==> config.mk <==
export PLATFORM = ihp-sg13g2
export DESIGN_NAME = writeback
export DESIGN_NICKNAME = d
export VERILOG_FILES = /design/src/rtl/writeback.sv
export SDC_FILE = /design/constraint.sdc
export NUM_CORES = 1
export LEC_CHECK = 0
export ABC_AREA = 1
export BUFFER_PORTS_ARGS = -buffer_cell sg13g2_buf_2
export CORE_ASPECT_RATIO = 0.7
export CORE_MARGIN = 30
export CORE_UTILIZATION = 38
export DETAILED_ROUTE_END_ITERATION = 10
export GPL_ROUTABILITY_DRIVEN = 1
export PLACE_DENSITY_LB_ADDON = 0.08
export SYNTH_ARGS = -nofsm -noshare
export SYNTH_HDL_FRONTEND = slang
export SYNTH_SLANG_ARGS = --single-unit
==> constraint.sdc <==
create_clock -name clk -period 10.4 [get_ports clk]
set_input_delay 0 -clock clk [delete_from_list [all_inputs] [get_ports clk]]
set_output_delay 0 -clock clk [all_outputs]
set_load 0.005 [all_outputs]
==> src/rtl/writeback.sv <==
// writeback: commit stage downstream of execute.
// Serializes up to two operand writes (opnd0 then opnd1) onto one register-file
// write port and one valid/ready memory write port. It also owns the
// architectural EFLAGS register, which is updated only on the retire cycle.
//
// Optional feature: define WRITEBACK_RETIRE_COUNT_EN to build the retired-
// instruction counter. When it is undefined, retire_count is tied to zero.
//
// Ports:
//   clk, rst            clock, asynchronous active-high reset
//   in_valid/in_ready   execute-result handshake (ready only while idle)
//   opnd0_w/opnd1_w     result data for destinations 0 and 1
//   exe_eflags/flags_we prospective EFLAGS and its commit enable
//   dst*_kind/reg/addr  destination descriptors (0 none, 1 reg, 2 mem, 3 reserved)
//   opnd_size           0 = 8-bit, 1 = 16-bit, 2/3 = 32-bit
//   rf_*                register-file write port
//   mem_*               memory write port (mem_wvalid/mem_wready handshake)
//   eflags_q            architectural EFLAGS
//   retire              one-cycle commit pulse
//   wb_err              sticky flag: reserved destination kind seen
//   retire_count        retired-instruction count (zero unless feature built)
module writeback #(
    parameter logic [31:0] EFLAGS_RESET = 32'h0000_0002
) (
    input  logic        clk,
    input  logic        rst,
    input  logic        in_valid,
    output logic        in_ready,
    input  logic [31:0] opnd0_w,
    input  logic [31:0] opnd1_w,
    input  logic [31:0] exe_eflags,
    input  logic        flags_we,
    input  logic [1:0]  dst0_kind,
    input  logic [1:0]  dst1_kind,
    input  logic [2:0]  dst0_reg,
    input  logic [2:0]  dst1_reg,
    input  logic [31:0] dst0_addr,
    input  logic [31:0] dst1_addr,
    input  logic [1:0]  opnd_size,
    output logic        rf_we,
    output logic [2:0]  rf_idx,
    output logic [31:0] rf_data,
    output logic [3:0]  rf_bmask,
    output logic        mem_wvalid,
    input  logic        mem_wready,
    output logic [31:0] mem_addr,
    output logic [31:0] mem_wdata,
    output logic [3:0]  mem_wmask,
    output logic [31:0] eflags_q,
    output logic        retire,
    output logic        wb_err,
    output logic [31:0] retire_count
);

    localparam logic [1:0] KIND_NONE = 2'd0;
    localparam logic [1:0] KIND_REG  = 2'd1;
    localparam logic [1:0] KIND_MEM  = 2'd2;
    localparam logic [1:0] KIND_RSVD = 2'd3;

    typedef enum logic [1:0] {IDLE, WB0, WB1, RETIRE} state_t;

    state_t state, state_nx;

    logic [31:0] d0_q, d1_q, a0_q, a1_q, efl_q;
    logic [1:0]  k0_q, k1_q, size_q;
    logic [2:0]  r0_q, r1_q;
    logic        fwe_q;

    logic [1:0]  slot_kind;
    logic [2:0]  slot_reg;
    logic [31:0] slot_data;
    logic [31:0] slot_addr;
    logic        slot_done;

    function automatic logic slot_active(input logic [1:0] kind);
        return (kind == KIND_REG) || (kind == KIND_MEM);
    endfunction

    function automatic logic [3:0] size_mask(input logic [1:0] size);
        case (size)
            2'd0:    return 4'b0001;
            2'd1:    return 4'b0011;
            default: return 4'b1111;
        endcase
    endfunction

    // State register
    always_ff @(posedge clk or posedge rst) begin
        if (rst) state <= IDLE;
        else     state <= state_nx;
    end

    // Current write slot: descriptor of the destination being committed
    always_comb begin
        slot_kind = KIND_NONE;
        slot_reg  = 3'd0;
        slot_data = 32'd0;
        slot_addr = 32'd0;
        if (state == WB0) begin
            slot_kind = k0_q;
            slot_reg  = r0_q;
            slot_data = d0_q;
            slot_addr = a0_q;
        end else if (state == WB1) begin
            slot_kind = k1_q;
            slot_reg  = r1_q;
            slot_data = d1_q;
            slot_addr = a1_q;
        end
        // A memory slot waits for the handshake; a register slot takes one cycle
        slot_done = (slot_kind != KIND_MEM) || mem_wready;
    end

    // Next-state logic; inactive slots are skipped outright
    always_comb begin
        state_nx = state;
        case (state)
            IDLE: begin
                if (in_valid) begin
                    if (slot_active(dst0_kind))      state_nx = WB0;
                    else if (slot_active(dst1_kind)) state_nx = WB1;
                    else                             state_nx = RETIRE;
                end
            end
            WB0: begin
                if (slot_done) state_nx = slot_active(k1_q) ? WB1 : RETIRE;
            end
            WB1: begin
                if (slot_done) state_nx = RETIRE;
            end
            RETIRE:  state_nx = IDLE;
            default: state_nx = IDLE;
        endcase
    end

    // Output decode from state and latched operands
    always_comb begin
        in_ready   = 1'b0;
        retire     = 1'b0;
        rf_we      = 1'b0;
        rf_idx     = 3'd0;
        rf_data    = 32'd0;
        rf_bmask   = 4'd0;
        mem_wvalid = 1'b0;
        mem_addr   = 32'd0;
        mem_wdata  = 32'd0;
        mem_wmask  = 4'd0;
        if (state == IDLE)   in_ready = 1'b1;
        if (state == RETIRE) retire   = 1'b1;
        if (slot_kind == KIND_REG) begin
            rf_we = 1'b1;
            // 8-bit writes to indices 4-7 target the high byte of regs 0-3
            if (size_q == 2'd0 && slot_reg[2]) begin
                rf_idx   = {1'b0, slot_reg[1:0]};
                rf_bmask = 4'b0010;
                rf_data  = {16'd0, slot_data[7:0], 8'd0};
            end else begin
                rf_idx   = slot_reg;
                rf_bmask = size_mask(size_q);
                rf_data  = slot_data;
            end
        end
        if (slot_kind == KIND_MEM) begin
            mem_wvalid = 1'b1;
            mem_addr   = slot_addr;
            mem_wdata  = slot_data;
            mem_wmask  = size_mask(size_q);
        end
    end

    // Operand latch, sticky error flag and architectural EFLAGS
    always_ff @(posedge clk or posedge rst) begin
        if (rst) begin
            d0_q     <= 32'd0;
            d1_q     <= 32'd0;
            a0_q     <= 32'd0;
            a1_q     <= 32'd0;
            efl_q    <= 32'd0;
            k0_q     <= KIND_NONE;
            k1_q     <= KIND_NONE;
            size_q   <= 2'd0;
            r0_q     <= 3'd0;
            r1_q     <= 3'd0;
            fwe_q    <= 1'b0;
            wb_err   <= 1'b0;
            eflags_q <= EFLAGS_RESET;
        end else begin
            if (state == IDLE && in_valid) begin
                d0_q   <= opnd0_w;
                d1_q   <= opnd1_w;
                a0_q   <= dst0_addr;
                a1_q   <= dst1_addr;
                efl_q  <= exe_eflags;
                k0_q   <= dst0_kind;
                k1_q   <= dst1_kind;
                size_q <= opnd_size;
                r0_q   <= dst0_reg;
                r1_q   <= dst1_reg;
                fwe_q  <= flags_we;
                if (dst0_kind == KIND_RSVD || dst1_kind == KIND_RSVD) wb_err <= 1'b1;
            end
            // Flags become visible only once the whole instruction has committed
            if (state == RETIRE && fwe_q) eflags_q <= efl_q | 32'h0000_0002;
        end
    end

`ifdef WRITEBACK_RETIRE_COUNT_EN
    logic [31:0] retire_cnt_q;

    // Retired-instruction counter, wraps naturally
    always_ff @(posedge clk or posedge rst) begin
        if (rst)                  retire_cnt_q <= 32'd0;
        else if (state == RETIRE) retire_cnt_q <= retire_cnt_q + 32'd1;
    end

    assign retire_count = retire_cnt_q;
`else
    assign retire_count = 32'd0;
`endif

endmodule

Word-level counts from Yosys, hierarchy flattened
Index checks and enable logic that the tools add are counted.
Widths: inputs -> output; s select.

operators by class
  equal/unequal tests = 18
  mux-type cells = 29
  reductions and logical operators = 12

operators with widths
  kind                count
  $mux 32             8
  $eq 2x2->1 const B  8
  $eq 2x1->1 const B  6
  $mux 2              6
  $mux 3              4
  $mux 4              3
  $ne 2x2->1 const B  4
  $pmux 2 s4          1
  $pmux 4 s2          1
  $mux 1              6
  $logic_or 1x1->1    5
  $logic_not 2->1     2
  $logic_and 1x1->1   3
  $reduce_and 3->1    1
  $reduce_and 2->1    1

storage, ports and cells
  logic and storage cells = 73
  bits of input ports = 177
  flip-flop bits (word level) = 207
  output and inout bits = 176

Longest topological paths before layout
Gate-level depths: netlist (run 1).

  depth after elaboration = 7
  depth in mapped cells = 10
  depth with buffers taken out = 8

Worst setup path before layout (run 1)
OpenSTA, ideal clock, no wires.

  kind = reg-to-reg
  start = reg state[1]
  end = reg a0_q[0]
  setup slack = 9.397 ns
  cell stages (with the launch flop) = 9
  period minus slack after synthesis = 1.003 ns
  library setup time = 0.122 ns
  arrival = 0.881 ns
  path buffers = 4
  data required time = 10.278 ns
  cell sequence = dfrbpq_1 > buf_8 > nor2_2 > inv_1 > nor2_2 > buf_4 > buf_8 > buf_8 > mux2_1

between the ends
  cells in the longest elaborated chain, start to end = 2

ends and longest elaborated chain
  item                    RTL line  RTL
  start, declared         62        state_t state, state_nx;
  start signal, assigned  90        else state <= state_nx;
  $logic_not 2->1         188       if (state == IDLE && in_valid) begin
  $logic_and 1x1->1       188
  end signal, assigned    191       a0_q <= dst0_addr;
  end, declared           64        logic [31:0] d0_q, d1_q, a0_q, a1_q, efl_q;

Every way passes these cells.
A chain may end at the register's enable or synchronous reset.

Worst setup path after layout (run 1)
  start = reg state[1]
  end = reg d1_q[3]

between the ends
  cells in the longest elaborated chain, start to end = 2

ends and longest elaborated chain
  item                  RTL line  RTL
  $logic_not 2->1       188
  $logic_and 1x1->1     188
  end signal, assigned  190       d1_q <= opnd1_w;
  end, declared         64

Every way passes these cells.

==> results.ini, run 1 <==
[sta]
drv_fanout = 0
max_freq_ghz = 0.500
grt_setup_unrepaired = false
clock_skew_ps = 2.46
finalHoldViolCount = 0
hold-worst-slack_ps = 40.6
setup_tns_ps = 0
worst_pin_slew_ps = 245
setup_viol = 0
period_needed_ps = 2000
min_period_over_period_pct = 19.2
slew_headroom_pct = 90.2
setup_ws_ps = 8400
finalMaxSlewViolations = 0

[grt]
grt_usage_pct = 7.86
grt-ovfl-total = 0
grt_pass1_vias = 8572
antenna_found_initial = 0
grt_max_degree = 9
grt_pass1_wl_um = 65700

[worst_setup_path]
crit_family = buffers and inverters
cp-end-kind = register
critPathLaunch = state[1]
start_kind = register
r2r_end = d1_q[3]
crit_path_max_fanout = 8
crit_chain = nor2_2, inv_1, nor2_2, buf_1, buf_1, buf_1, buf_1, buf_1, mux2_1
crit_cells = 9
max_stage_delay_ps = 250
r2r_slack_ps = 8400
cp.arrival_ps = 2180
critPathKind = register to register
cp-endpoint = d1_q[3]
worstRegToRegCells = 9
crit_slowest_cell = dfrbpq_1
path_common_cell = buf_1
regToRegStartpoint = state[1]
cp.required_ps = 10580
worst-path-buf-inv = 6

[detailed_routing]
drc_errors = 0
drt-total-wl_um = 46000
dr.pass1.iters = 4
drtIter0Drc = 263
ant_nets = 0
wl_per_cell_um = 32.6
vias = 7743
viasPerCell = 5.48

[power]
switchingPower_mw = 0.795
p_seq_share_pct = 52.6
power_switching_share_pct = 24.3
leakagePower_nw = 1440
p_int_mw = 2.48
powerDensity_nw_per_um2 = 136
share_comb_of_total_power_pct = 27.5
clockPowerShare_pct = 19.9
total_power_mw = 3.28
irDropWorstVdd_mv = 3.29

[yosys]
synth_top_cells_by_area = dfrbpq_1 (59%), mux2_1 (15%), a22oi_1 (4.2%), nor2_1 (3.7%), nand2_1 (3.5%)
yosysTopAreaCell = dfrbpq_1
synth_xor_area_share_pct = 0.0853
synth_area_um2 = 17000
synth_top_cell_area_share_pct = 59.3
ys_ff_latch = 206
synth-compound-area-share_pct = 7.80
synthSimpleGateAreaFrac_pct = 10.3
syn_area_per_cell_um2 = 20.2
synth_comb_area_leader = multiplexers
synth_cells = 843
netlist_top_cells_count = dfrbpq_1 (206), mux2_1 (140), nor2_1 (87)
ys_warn_count = 1
ys_seq_area_share_pct = 59.3
yosysUniqueCellTypes = 22
yosysMostFrequentCell = dfrbpq_1
synth_mux_area_share_pct = 14.9
synth_ff_type = dfrbpq_1

[die]
die_w_um = 313
die_h_um = 237
coreArea_um2 = 43900
die-area_um2 = 74200
start_util_pct = 38.8
io_pins = 353
tap_cells = 0
fp-row-count = 46

[cells_and_area]
antenna_cells = 0
num-fill-cells = 2341
nets = 1589
area_growth_pct = 41.6
layout.cells.non_filler = 1413
fin_util_pct = 54.9
drive_gt1_share_pct = 27.0
fin_area_um2 = 24100

[clock_tree]
htree_levels = 2
cts_tree = built
clk_latency_ps = 300
ctsResizeCount = 0
root_buffer = buf_8
cts_setup_buffers = 0
cts_hold_buf = 172
clockBufferDepth = 3
clock_sinks = 206
numCtsBuffers = 31
cts.clk_slew.worst_paths_ps = 30

[place]
dpl-instance-area_um2 = 19900
dpl.hpwl_um = 36500
dp.cells = 1207
numPortBuffers = 318
pre_cts_ws_ps = 8330
gp_congestion = 0.594

[job]
max_cap_violations = 0

[run_status]
status = finished clean

[worst_hold_path]
min-delay-path-class = input port to register

[how the worst min path moves through the flow]
stage / startpoint / endpoint / slack [ps] / cells past startpoint
floorplan: dst1_kind[0] / k1_q[0] / 100 / 2
global placement: exe_eflags[22] / efl_q[22] / 170 / 3
detailed placement: exe_eflags[9] / efl_q[9] / 170 / 3
CTS: rst / a1_q[31] / 20 / 2
global route: rst / a1_q[31] / 30 / 2
finish: mem_wready / state[1] / 40 / 5
[cells by family (layout without fill, tap and decap cells)]
| group | after synthesis | after routing |
|---|---|---|
| AOI/OAI and AO/OA | 133 | 133 |
| xor gates and xnor gates | 1 | 1 |
| buffers and inverters | 139 | 678 |
| DFF | 206 | 206 |
| muxes | 140 | 140 |
| other | 2 | 33 |
| and+or+nand+nor | 222 | 222 |
[power groups by stage]
stage	Sequential, mW	Combinational [mW]	Clock (mW)
2_1_floorplan	1.71	0.603	0
3_3_place_gp	1.73	0.865	0
3_5_place_dp	1.73	0.872	0
4_1_cts	1.72	0.915	0.660
5_1_grt	1.75	1.01	0.686
6_report	1.72	0.901	0.652
[state kept, by name, summed over array words and instances, names as in the netlist]
signal	cells
k0_q	2
d1_q	32
wb_err	1
a0_q	32
k1_q	2
r1_q	3
fwe_q	1
r0_q	3
d0_q	32
eflags_q	31
state	2
size_q	2
a1_q	32
efl_q	31
[worst min-delay path, stage by stage]
cell	delay (ps)
buf_2	60
inv_1	30
nand3_1	70
nand3_1	80
nand2_1	40
[cell type report]
type                    count  area (um^2)  share of cell area (%)
repair buffers            598         6480                    26.9
clock inverters             1         7.26                  0.0301
tie cells                  33          240                   0.994
flip-flops and latches    206        10100                    41.9
multi-input cells         496         5640                    23.4
inverters                  46          259                    1.08
clock buffers              33         1390                    5.76
[cell usage in the layout (no fill, tap or decap), types with 17 or more instances in the layout]
cell           Yosys  routed
nand2_1           81      81
nor2b_1           17      17
buf_1             46     108
a22oi_1           66      66
inv_1             41      41
nor2_2            21      21
dlygate4sd3_1      0     172
o21ai_1           64      64
buf_16             0      28
dfrbpq_1         206     206
tielo              1      32
nor2_1            87      87
buf_2             26     318
mux2_1           140     140
[layer usage]
metal   wire, um  GRT usage, %  vias to the layer above  part of all wire (%)
Metal4       747        0.0937                        0                   1.6
Metal5         0             0                        -                     0
Metal1         -             -                     4076                     -
Metal2     25200          19.4                     3581                    55
Metal3     20100          12.7                       86                    44
Power figures use the tool's default switching activity.
==> run 2, diff against run 1 <==
--- a/config.mk
+++ b/config.mk
@@ -5,7 +5,7 @@
 export SDC_FILE = /design/constraint.sdc
 export NUM_CORES = 1
 export LEC_CHECK = 0
-export ABC_AREA = 1
+export ABC_AREA = 0
 export BUFFER_PORTS_ARGS = -buffer_cell sg13g2_buf_2
 export CORE_ASPECT_RATIO = 0.7
 export CORE_MARGIN = 30
==> constraint.sdc (replaced) <==
create_clock -name clk -period 1.8 [get_ports clk]
set_input_delay 0 -clock clk [delete_from_list [all_inputs] [get_ports clk]]
set_output_delay 0 -clock clk [all_outputs]
set_load 0.005 [all_outputs]
==> results.ini, run 2 <==
[worst_setup_path]
path_common_cell = buf_2  ; was buf_1
crit_chain = nor2b_2, buf_2, buf_4, buf_1, a22oi_1, mux2_1, nor2_1, buf_2  ; was nor2_2, inv_1, nor2_2, buf_1, buf_1, buf_1, buf_1, buf_1, mux2_1
worst-path-buf-inv = 4  ; was 6
crit_path_max_fanout = 8  ; unchanged
crit_cells = 8  ; was 9
regToRegStartpoint = state[0]  ; was state[1]
worstRegToRegCells = 8  ; was 9
critPathKind = register to primary output  ; was register to register
cp-end-kind = primary output  ; was register
r2r_slack_ps = 210  ; was 8400 ps
start_kind = register  ; unchanged
crit_slowest_cell = dfrbpq_1  ; unchanged
critPathLaunch = state[0]  ; was state[1]
cp.required_ps = 1800  ; was 10580 ps
max_stage_delay_ps = 260  ; was 250 ps
r2r_end = state[1]  ; was d1_q[3]
cp-endpoint = rf_data[13]  ; was d1_q[3]
cp.arrival_ps = 1620  ; was 2180 ps
crit_family = buffers and inverters  ; unchanged

[power]
powerDensity_nw_per_um2 = 785  ; was 136 nW/um^2
total_power_mw = 19.0  ; was 3.28 mW
irDropWorstVdd_mv = 8.93  ; was 3.29 mV
leakagePower_nw = 1450  ; was 1440 nW

[clock_tree]
cts.clk_slew.worst_paths_ps = 30  ; about the same
clk_latency_ps = 300  ; about the same
clockBufferDepth = 3  ; unchanged
numCtsBuffers = 31  ; unchanged
cts_tree = built  ; unchanged
htree_levels = 2  ; unchanged
clock_sinks = 206  ; unchanged
root_buffer = buf_8  ; unchanged

[die]
start_util_pct = 38.6  ; was 38.8%
fp-row-count = 46  ; unchanged
die-area_um2 = 73900  ; was 74200 um^2
die_h_um = 237  ; about the same
coreArea_um2 = 43800  ; was 43900 um^2
tap_cells = 0  ; unchanged
io_pins = 353  ; unchanged
die_w_um = 312  ; was 313 um

[yosys]
yosysUniqueCellTypes = 27  ; was 22
yosysTopAreaCell = dfrbpq_1  ; unchanged
synth_area_um2 = 16900  ; was 17000 um^2
synth_ff_type = dfrbpq_1  ; unchanged
synth_top_cell_area_share_pct = 59.6  ; was 59.3%
synth_cells = 719  ; was 843
ys_seq_area_share_pct = 59.6  ; was 59.3%
netlist_top_cells_count = mux2_1 (211), dfrbpq_1 (206), nor2_1 (84)  ; was dfrbpq_1 (206), mux2_1 (140), nor2_1 (87)
yosysMostFrequentCell = mux2_1  ; was dfrbpq_1
ys_warn_count = 1  ; unchanged
synth_top_cells_by_area = dfrbpq_1 (60%), mux2_1 (23%), a22oi_1 (4.4%), nor2_1 (3.6%), buf_4 (2.7%)  ; was dfrbpq_1 (59%), mux2_1 (15%), a22oi_1 (4.2%), nor2_1 (3.7%), nand2_1 (3.5%)
syn_area_per_cell_um2 = 23.5  ; was 20.2 um^2
ys_ff_latch = 206  ; unchanged

[sta]
setup_ws_ps = 177  ; was 8400 ps
slew_headroom_pct = 89.8  ; was 90.2%
period_needed_ps = 1620
drv_fanout = 0  ; unchanged
clock_skew_ps = 8.08  ; was 2.46 ps
min_period_over_period_pct = 90.2
max_freq_ghz = 0.616
setup_tns_ps = 0  ; unchanged
finalMaxSlewViolations = 0  ; unchanged
setup_viol = 0  ; unchanged
grt_setup_unrepaired = false  ; unchanged
finalHoldViolCount = 0  ; unchanged
worst_pin_slew_ps = 255  ; was 245 ps

[grt]
antenna_found_initial = 0  ; unchanged
grt-ovfl-total = 0  ; unchanged
grt_pass1_vias = 8229  ; was 8572
grt_max_degree = 9  ; unchanged
grt_usage_pct = 7.91  ; was 7.86%
grt_pass1_wl_um = 65400  ; was 65700 um

[cells_and_area]
antenna_cells = 0  ; unchanged
drive_gt1_share_pct = 30.0  ; was 27.0%
num-fill-cells = 2289  ; was 2341
fin_util_pct = 55.3  ; was 54.9%
area_growth_pct = 43.1  ; was 41.6%
nets = 1490  ; was 1589
layout_commonest_cell = buf_2  ; unchanged
layout_common_cells = buf_2 (331), mux2_1 (211), dfrbpq_1 (206)  ; was buf_2 (318), dfrbpq_1 (206), dlygate4sd3_1 (172)
layout.cells.non_filler = 1314  ; was 1413

[place]
dp.cells = 1099  ; was 1207
dpl.hpwl_um = 36700  ; was 36500 um
numPortBuffers = 318  ; unchanged
pre_cts_ws_ps = 353  ; was 8330 ps
gp_congestion = 0.575  ; was 0.594

[detailed_routing]
ant_nets = 0  ; unchanged
drc_errors = 0  ; unchanged
dr.pass1.iters = 4  ; unchanged
drtIter0Drc = 266  ; was 263
wl_per_cell_um = 35.0  ; was 32.6 um
vias = 7195  ; was 7743
drt-total-wl_um = 46000  ; about the same
viasPerCell = 5.48  ; about the same

[worst_hold_path]
min-delay-path-class = input port to async pin  ; was input port to register

[run_status]
status = finished clean  ; unchanged

[job]
max_cap_violations = 0  ; unchanged

[run 2: where the power goes]
| part | internal [mW] | switching, mW |
|---|---|---|
| combinational | 2.91 | 2.18 |
| sequential | 9.36 | 0.792 |
| clock | 2.45 | 1.32 |
[run 2: logic make-up (layout without fill, tap and decap cells)]
| logic type | after synthesis | count (layout) | synth area share (%) |
|---|---|---|---|
| muxes | 211 | 211 | 22.6 |
| DFF | 206 | 206 | 59.6 |
| and+or+nand+nor | 120 | 120 | 5.84 |
| buffers and inverters | 99 | 663 | 6.64 |
| AOI/OAI and AO/OA | 79 | 79 | 5.01 |
| other | 2 | 33 | 0.0858 |
| xor gates and xnor gates | 2 | 2 | 0.172 |
[run 2: cell type report]
| class | count | area, um^2 | area share, % |
|---|---|---|---|
| Clock buffer | 33 | 1390 | 5.73 |
| Inverter | 9 | 54.4 | 0.225 |
| Timing Repair Buffer | 620 | 6740 | 27.8 |
| Sequential cell | 206 | 10100 | 41.7 |
| Clock inverter | 1 | 7.26 | 0.0300 |
| Tie cell | 33 | 240 | 0.989 |
| Multi-Input combinational cell | 412 | 5700 | 23.5 |
[run 2: per-layer routing]
layer   vias to the layer above  wire (um)  global-route usage, %
Metal1                     3820          -                      -
Metal2                     3334      26000                   19.8
Metal3                       41      19800                   12.6
Metal4                        0        254                      0
Metal5                        -          0                      0
[run 2: worst register-to-register path: cells and delay by family, from the launching register on]
family,cells,stage delay [ps]
buf+inv,4,760
flops,1,260
compound gates,3,260
simple gates,1,190
[run 2: worst min-delay path by stage]
stage / start / to / cells after the start
2_1_floorplan: dst1_kind[0] / k1_q[0] / 1
3_3_place_gp: dst1_addr[15] / a1_q[15] / 2
3_5_place_dp: opnd0_w[12] / d0_q[12] / 2
4_1_cts: rst / d0_q[26] / 3
5_1_grt: rst / d0_q[26] / 3
6_report: rst / d0_q[26] / 3
[run 2: what timing repair did]
| item | in CTS | in global routing |
|---|---|---|
| setup endpoints to repair | 0 | 67 |
| hold buffers | 175 | 0 |
| gates resized for setup | 0 | 6 |
| endpoints found under the hold margin | 175 | 0 |
| setup buffers | 0 | 6 |
[run 2: per-stage QoR]
| step | instance area, um^2 | hold WS, ps |
|---|---|---|
| floorplan | 17200 | 131 |
| global placement | 19900 | 192 |
| detailed placement | 19900 | 193 |
| CTS | 24200 | 25.9 |
| global route | 24200 | 27.1 |
| finish | 24200 | 37.5 |
==> run 3, diff against run 2 <==
--- a/config.mk
+++ b/config.mk
@@ -7,8 +7,8 @@
 export LEC_CHECK = 0
 export ABC_AREA = 0
 export BUFFER_PORTS_ARGS = -buffer_cell sg13g2_buf_2
-export CORE_ASPECT_RATIO = 0.7
-export CORE_MARGIN = 30
+export CORE_ASPECT_RATIO = 0.9
+export CORE_MARGIN = 17
 export CORE_UTILIZATION = 38
 export DETAILED_ROUTE_END_ITERATION = 10
 export GPL_ROUTABILITY_DRIVEN = 1
==> results.ini, run 3 (synthesis gave the netlist of run 2 again) <==
[run_status]
status = finished clean  ; unchanged

[die]
start_util_pct = 38.8  ; was 38.6%
die_w_um = 256  ; was 312 um
die_h_um = 234  ; was 237 um
io_pins = 353  ; unchanged
fp-row-count = 52  ; was 46
coreArea_um2 = 43600  ; was 43800 um^2
die-area_um2 = 60100  ; was 73900 um^2
tap_cells = 0  ; unchanged

[power]
p_int_mw = 14.7  ; about the same
clockPowerShare_pct = 19.9  ; about the same
power_switching_share_pct = 22.4  ; was 22.6%
irDropWorstVdd_mv = 13.5  ; was 8.93 mV
p_seq_share_pct = 53.6  ; was 53.4%
leakagePower_nw = 1440  ; was 1450 nW
share_comb_of_total_power_pct = 26.5  ; was 26.8%
total_power_mw = 19.0  ; about the same
powerDensity_nw_per_um2 = 785  ; about the same
switchingPower_mw = 4.25  ; was 4.29 mW

[detailed_routing]
ant_nets = 0  ; unchanged
wl_per_cell_um = 31.8  ; was 35.0 um
drc_errors = 0  ; unchanged
viasPerCell = 5.45  ; was 5.48
wl_metal3_um = 18600  ; was 19800 um
drt-total-wl_um = 41700  ; was 46000 um
dr.pass1.iters = 4  ; unchanged
vias = 7139  ; was 7195
wl_metal2_um = 22600  ; was 26000 um
drtIter0Drc = 266  ; unchanged
wl_metal4_um = 505  ; was 254 um

[sta]
worst_pin_slew_ps = 273  ; was 255 ps
setup_viol = 0  ; unchanged
slew_headroom_pct = 89.1  ; was 89.8%
setup_ws_ps = 140  ; was 177 ps
drv_fanout = 0  ; unchanged
period_needed_ps = 1660  ; was 1620 ps
grt_setup_unrepaired = false  ; unchanged
setup_tns_ps = 0  ; unchanged
max_freq_ghz = 0.602  ; was 0.616 GHz
min_period_over_period_pct = 92.2  ; was 90.2%
finalHoldViolCount = 0  ; unchanged
clock_skew_ps = 12.7  ; was 8.08 ps
finalMaxSlewViolations = 0  ; unchanged

[worst_setup_path]
cp.arrival_ps = 1660  ; was 1620 ps
crit_path_max_fanout = 8  ; unchanged
max_stage_delay_ps = 260  ; about the same
crit_slowest_cell = dfrbpq_1  ; unchanged
crit_chain = nor2b_2, buf_1, buf_1, a22oi_1, mux2_1, nor2_1, buf_2  ; was nor2b_2, buf_2, buf_4, buf_1, a22oi_1, mux2_1, nor2_1, buf_2
start_kind = register  ; unchanged
cp.required_ps = 1800  ; about the same
cp-end-kind = primary output  ; unchanged
critPathKind = register to primary output  ; unchanged
path_common_cell = buf_1  ; was buf_2

[grt]
grt_pass1_wl_um = 61500  ; was 65400 um
antenna_found_initial = 0  ; unchanged
grt-ovfl-total = 0  ; unchanged
grt_usage_pct = 8.91  ; was 7.91%
grt_max_degree = 9  ; unchanged
grt_pass1_vias = 8039  ; was 8229

[clock_tree]
clock_sinks = 206  ; unchanged
cts_tree = built  ; unchanged
htree_levels = 2  ; unchanged
numCtsBuffers = 31  ; unchanged
clockBufferDepth = 3  ; unchanged
root_buffer = buf_8  ; unchanged
clk_latency_ps = 300  ; about the same
cts.clk_slew.worst_paths_ps = 30  ; about the same

[cells_and_area]
layout.cells.non_filler = 1309  ; was 1314
layout_commonest_cell = buf_2  ; unchanged
num-fill-cells = 2248  ; was 2289
drive_gt1_share_pct = 29.6  ; was 30.0%
antenna_cells = 0  ; unchanged
nets = 1485  ; was 1490
area_growth_pct = 42.8  ; was 43.1%
layout_common_cells = buf_2 (326), mux2_1 (211), dfrbpq_1 (206)  ; was buf_2 (331), mux2_1 (211), dfrbpq_1 (206)

[place]
dpl.hpwl_um = 32400  ; was 36700 um
gp_congestion = 0.574  ; was 0.575
numPortBuffers = 318  ; unchanged
dp.cells = 1092  ; was 1099
pre_cts_ws_ps = 371  ; was 353 ps

[worst_hold_path]
min-delay-path-class = input port to async pin  ; unchanged

[job]
max_cap_violations = 0  ; unchanged

[run 3: changes by cell type in the layout (fill, tap and decap cells not counted), sizes merged]
cell,change
buf,-5
[run 3: power by group through the flow]
stage | Clock (mW) | Combinational [mW] | Sequential, mW
after floorplan | 0 | 3.56 | 9.94
after global placement | 0 | 4.70 | 10.3
after detailed placement | 0 | 4.71 | 10.3
after CTS | 3.81 | 4.98 | 10.2
after global routing | 3.97 | 5.49 | 10.4
final | 3.78 | 5.02 | 10.2
[run 3: layout make-up]
class | instances | area, um^2 | area share, %
Clock buffer | 33 | 1390 | 5.74
Tie cell | 33 | 240 | 0.991
Inverter | 9 | 54.4 | 0.225
Clock inverter | 1 | 7.26 | 0.0300
Timing Repair Buffer | 615 | 6690 | 27.7
Sequential cell | 206 | 10100 | 41.8
Multi-Input combinational cell | 412 | 5700 | 23.6
[run 3: path summary, 6_finish.rpt]
kind                               start          end  slack [ps]  cells past startpoint
setup / recovery                state[0]  rf_data[14]         140                      7
max in group asynchronous            rst     a1_q[13]        1200                      5
hold / removal                       rst     a1_q[29]         100                      3
setup reg to reg                state[1]     state[1]         410                      5
hold reg to reg                   wb_err       wb_err         310                      2
min in group clk           dst1_addr[31]     a1_q[31]         250                      3
[run 3: timing repair]
action / CTS / global route
endpoints found under the hold margin: 175 / 0
setup endpoints to repair: 0 / 21
resized for setup: 0 / 5
setup buffers: 0 / 8
hold buffers: 175 / 0
[run 3: critical path, delay by kind of cell (launching register included)]
kind | cells | cell delay (ps)
mux | 1 | 150
simple gates | 2 | 280
buf+inv | 3 | 470
compound gates | 1 | 190
flops | 1 | 260
[run 3: layer usage]
layer | global-route usage (%) | share of wire (%)
Metal5 | 0 | 0
Metal2 | 21.9 | 54
Metal4 | 0.0504 | 1.2
Metal3 | 14.4 | 45
[run 3: metrics by stage]
stage                     utilization [%]  hold WS [ps]  area [um^2]
after floorplan                         -           131        17200
final                                55.4          96.2        24200
after global routing                 55.4           112        24200
after CTS                            55.3           106        24100
after global placement               45.5           192        19800
after detailed placement             45.5           193        19800
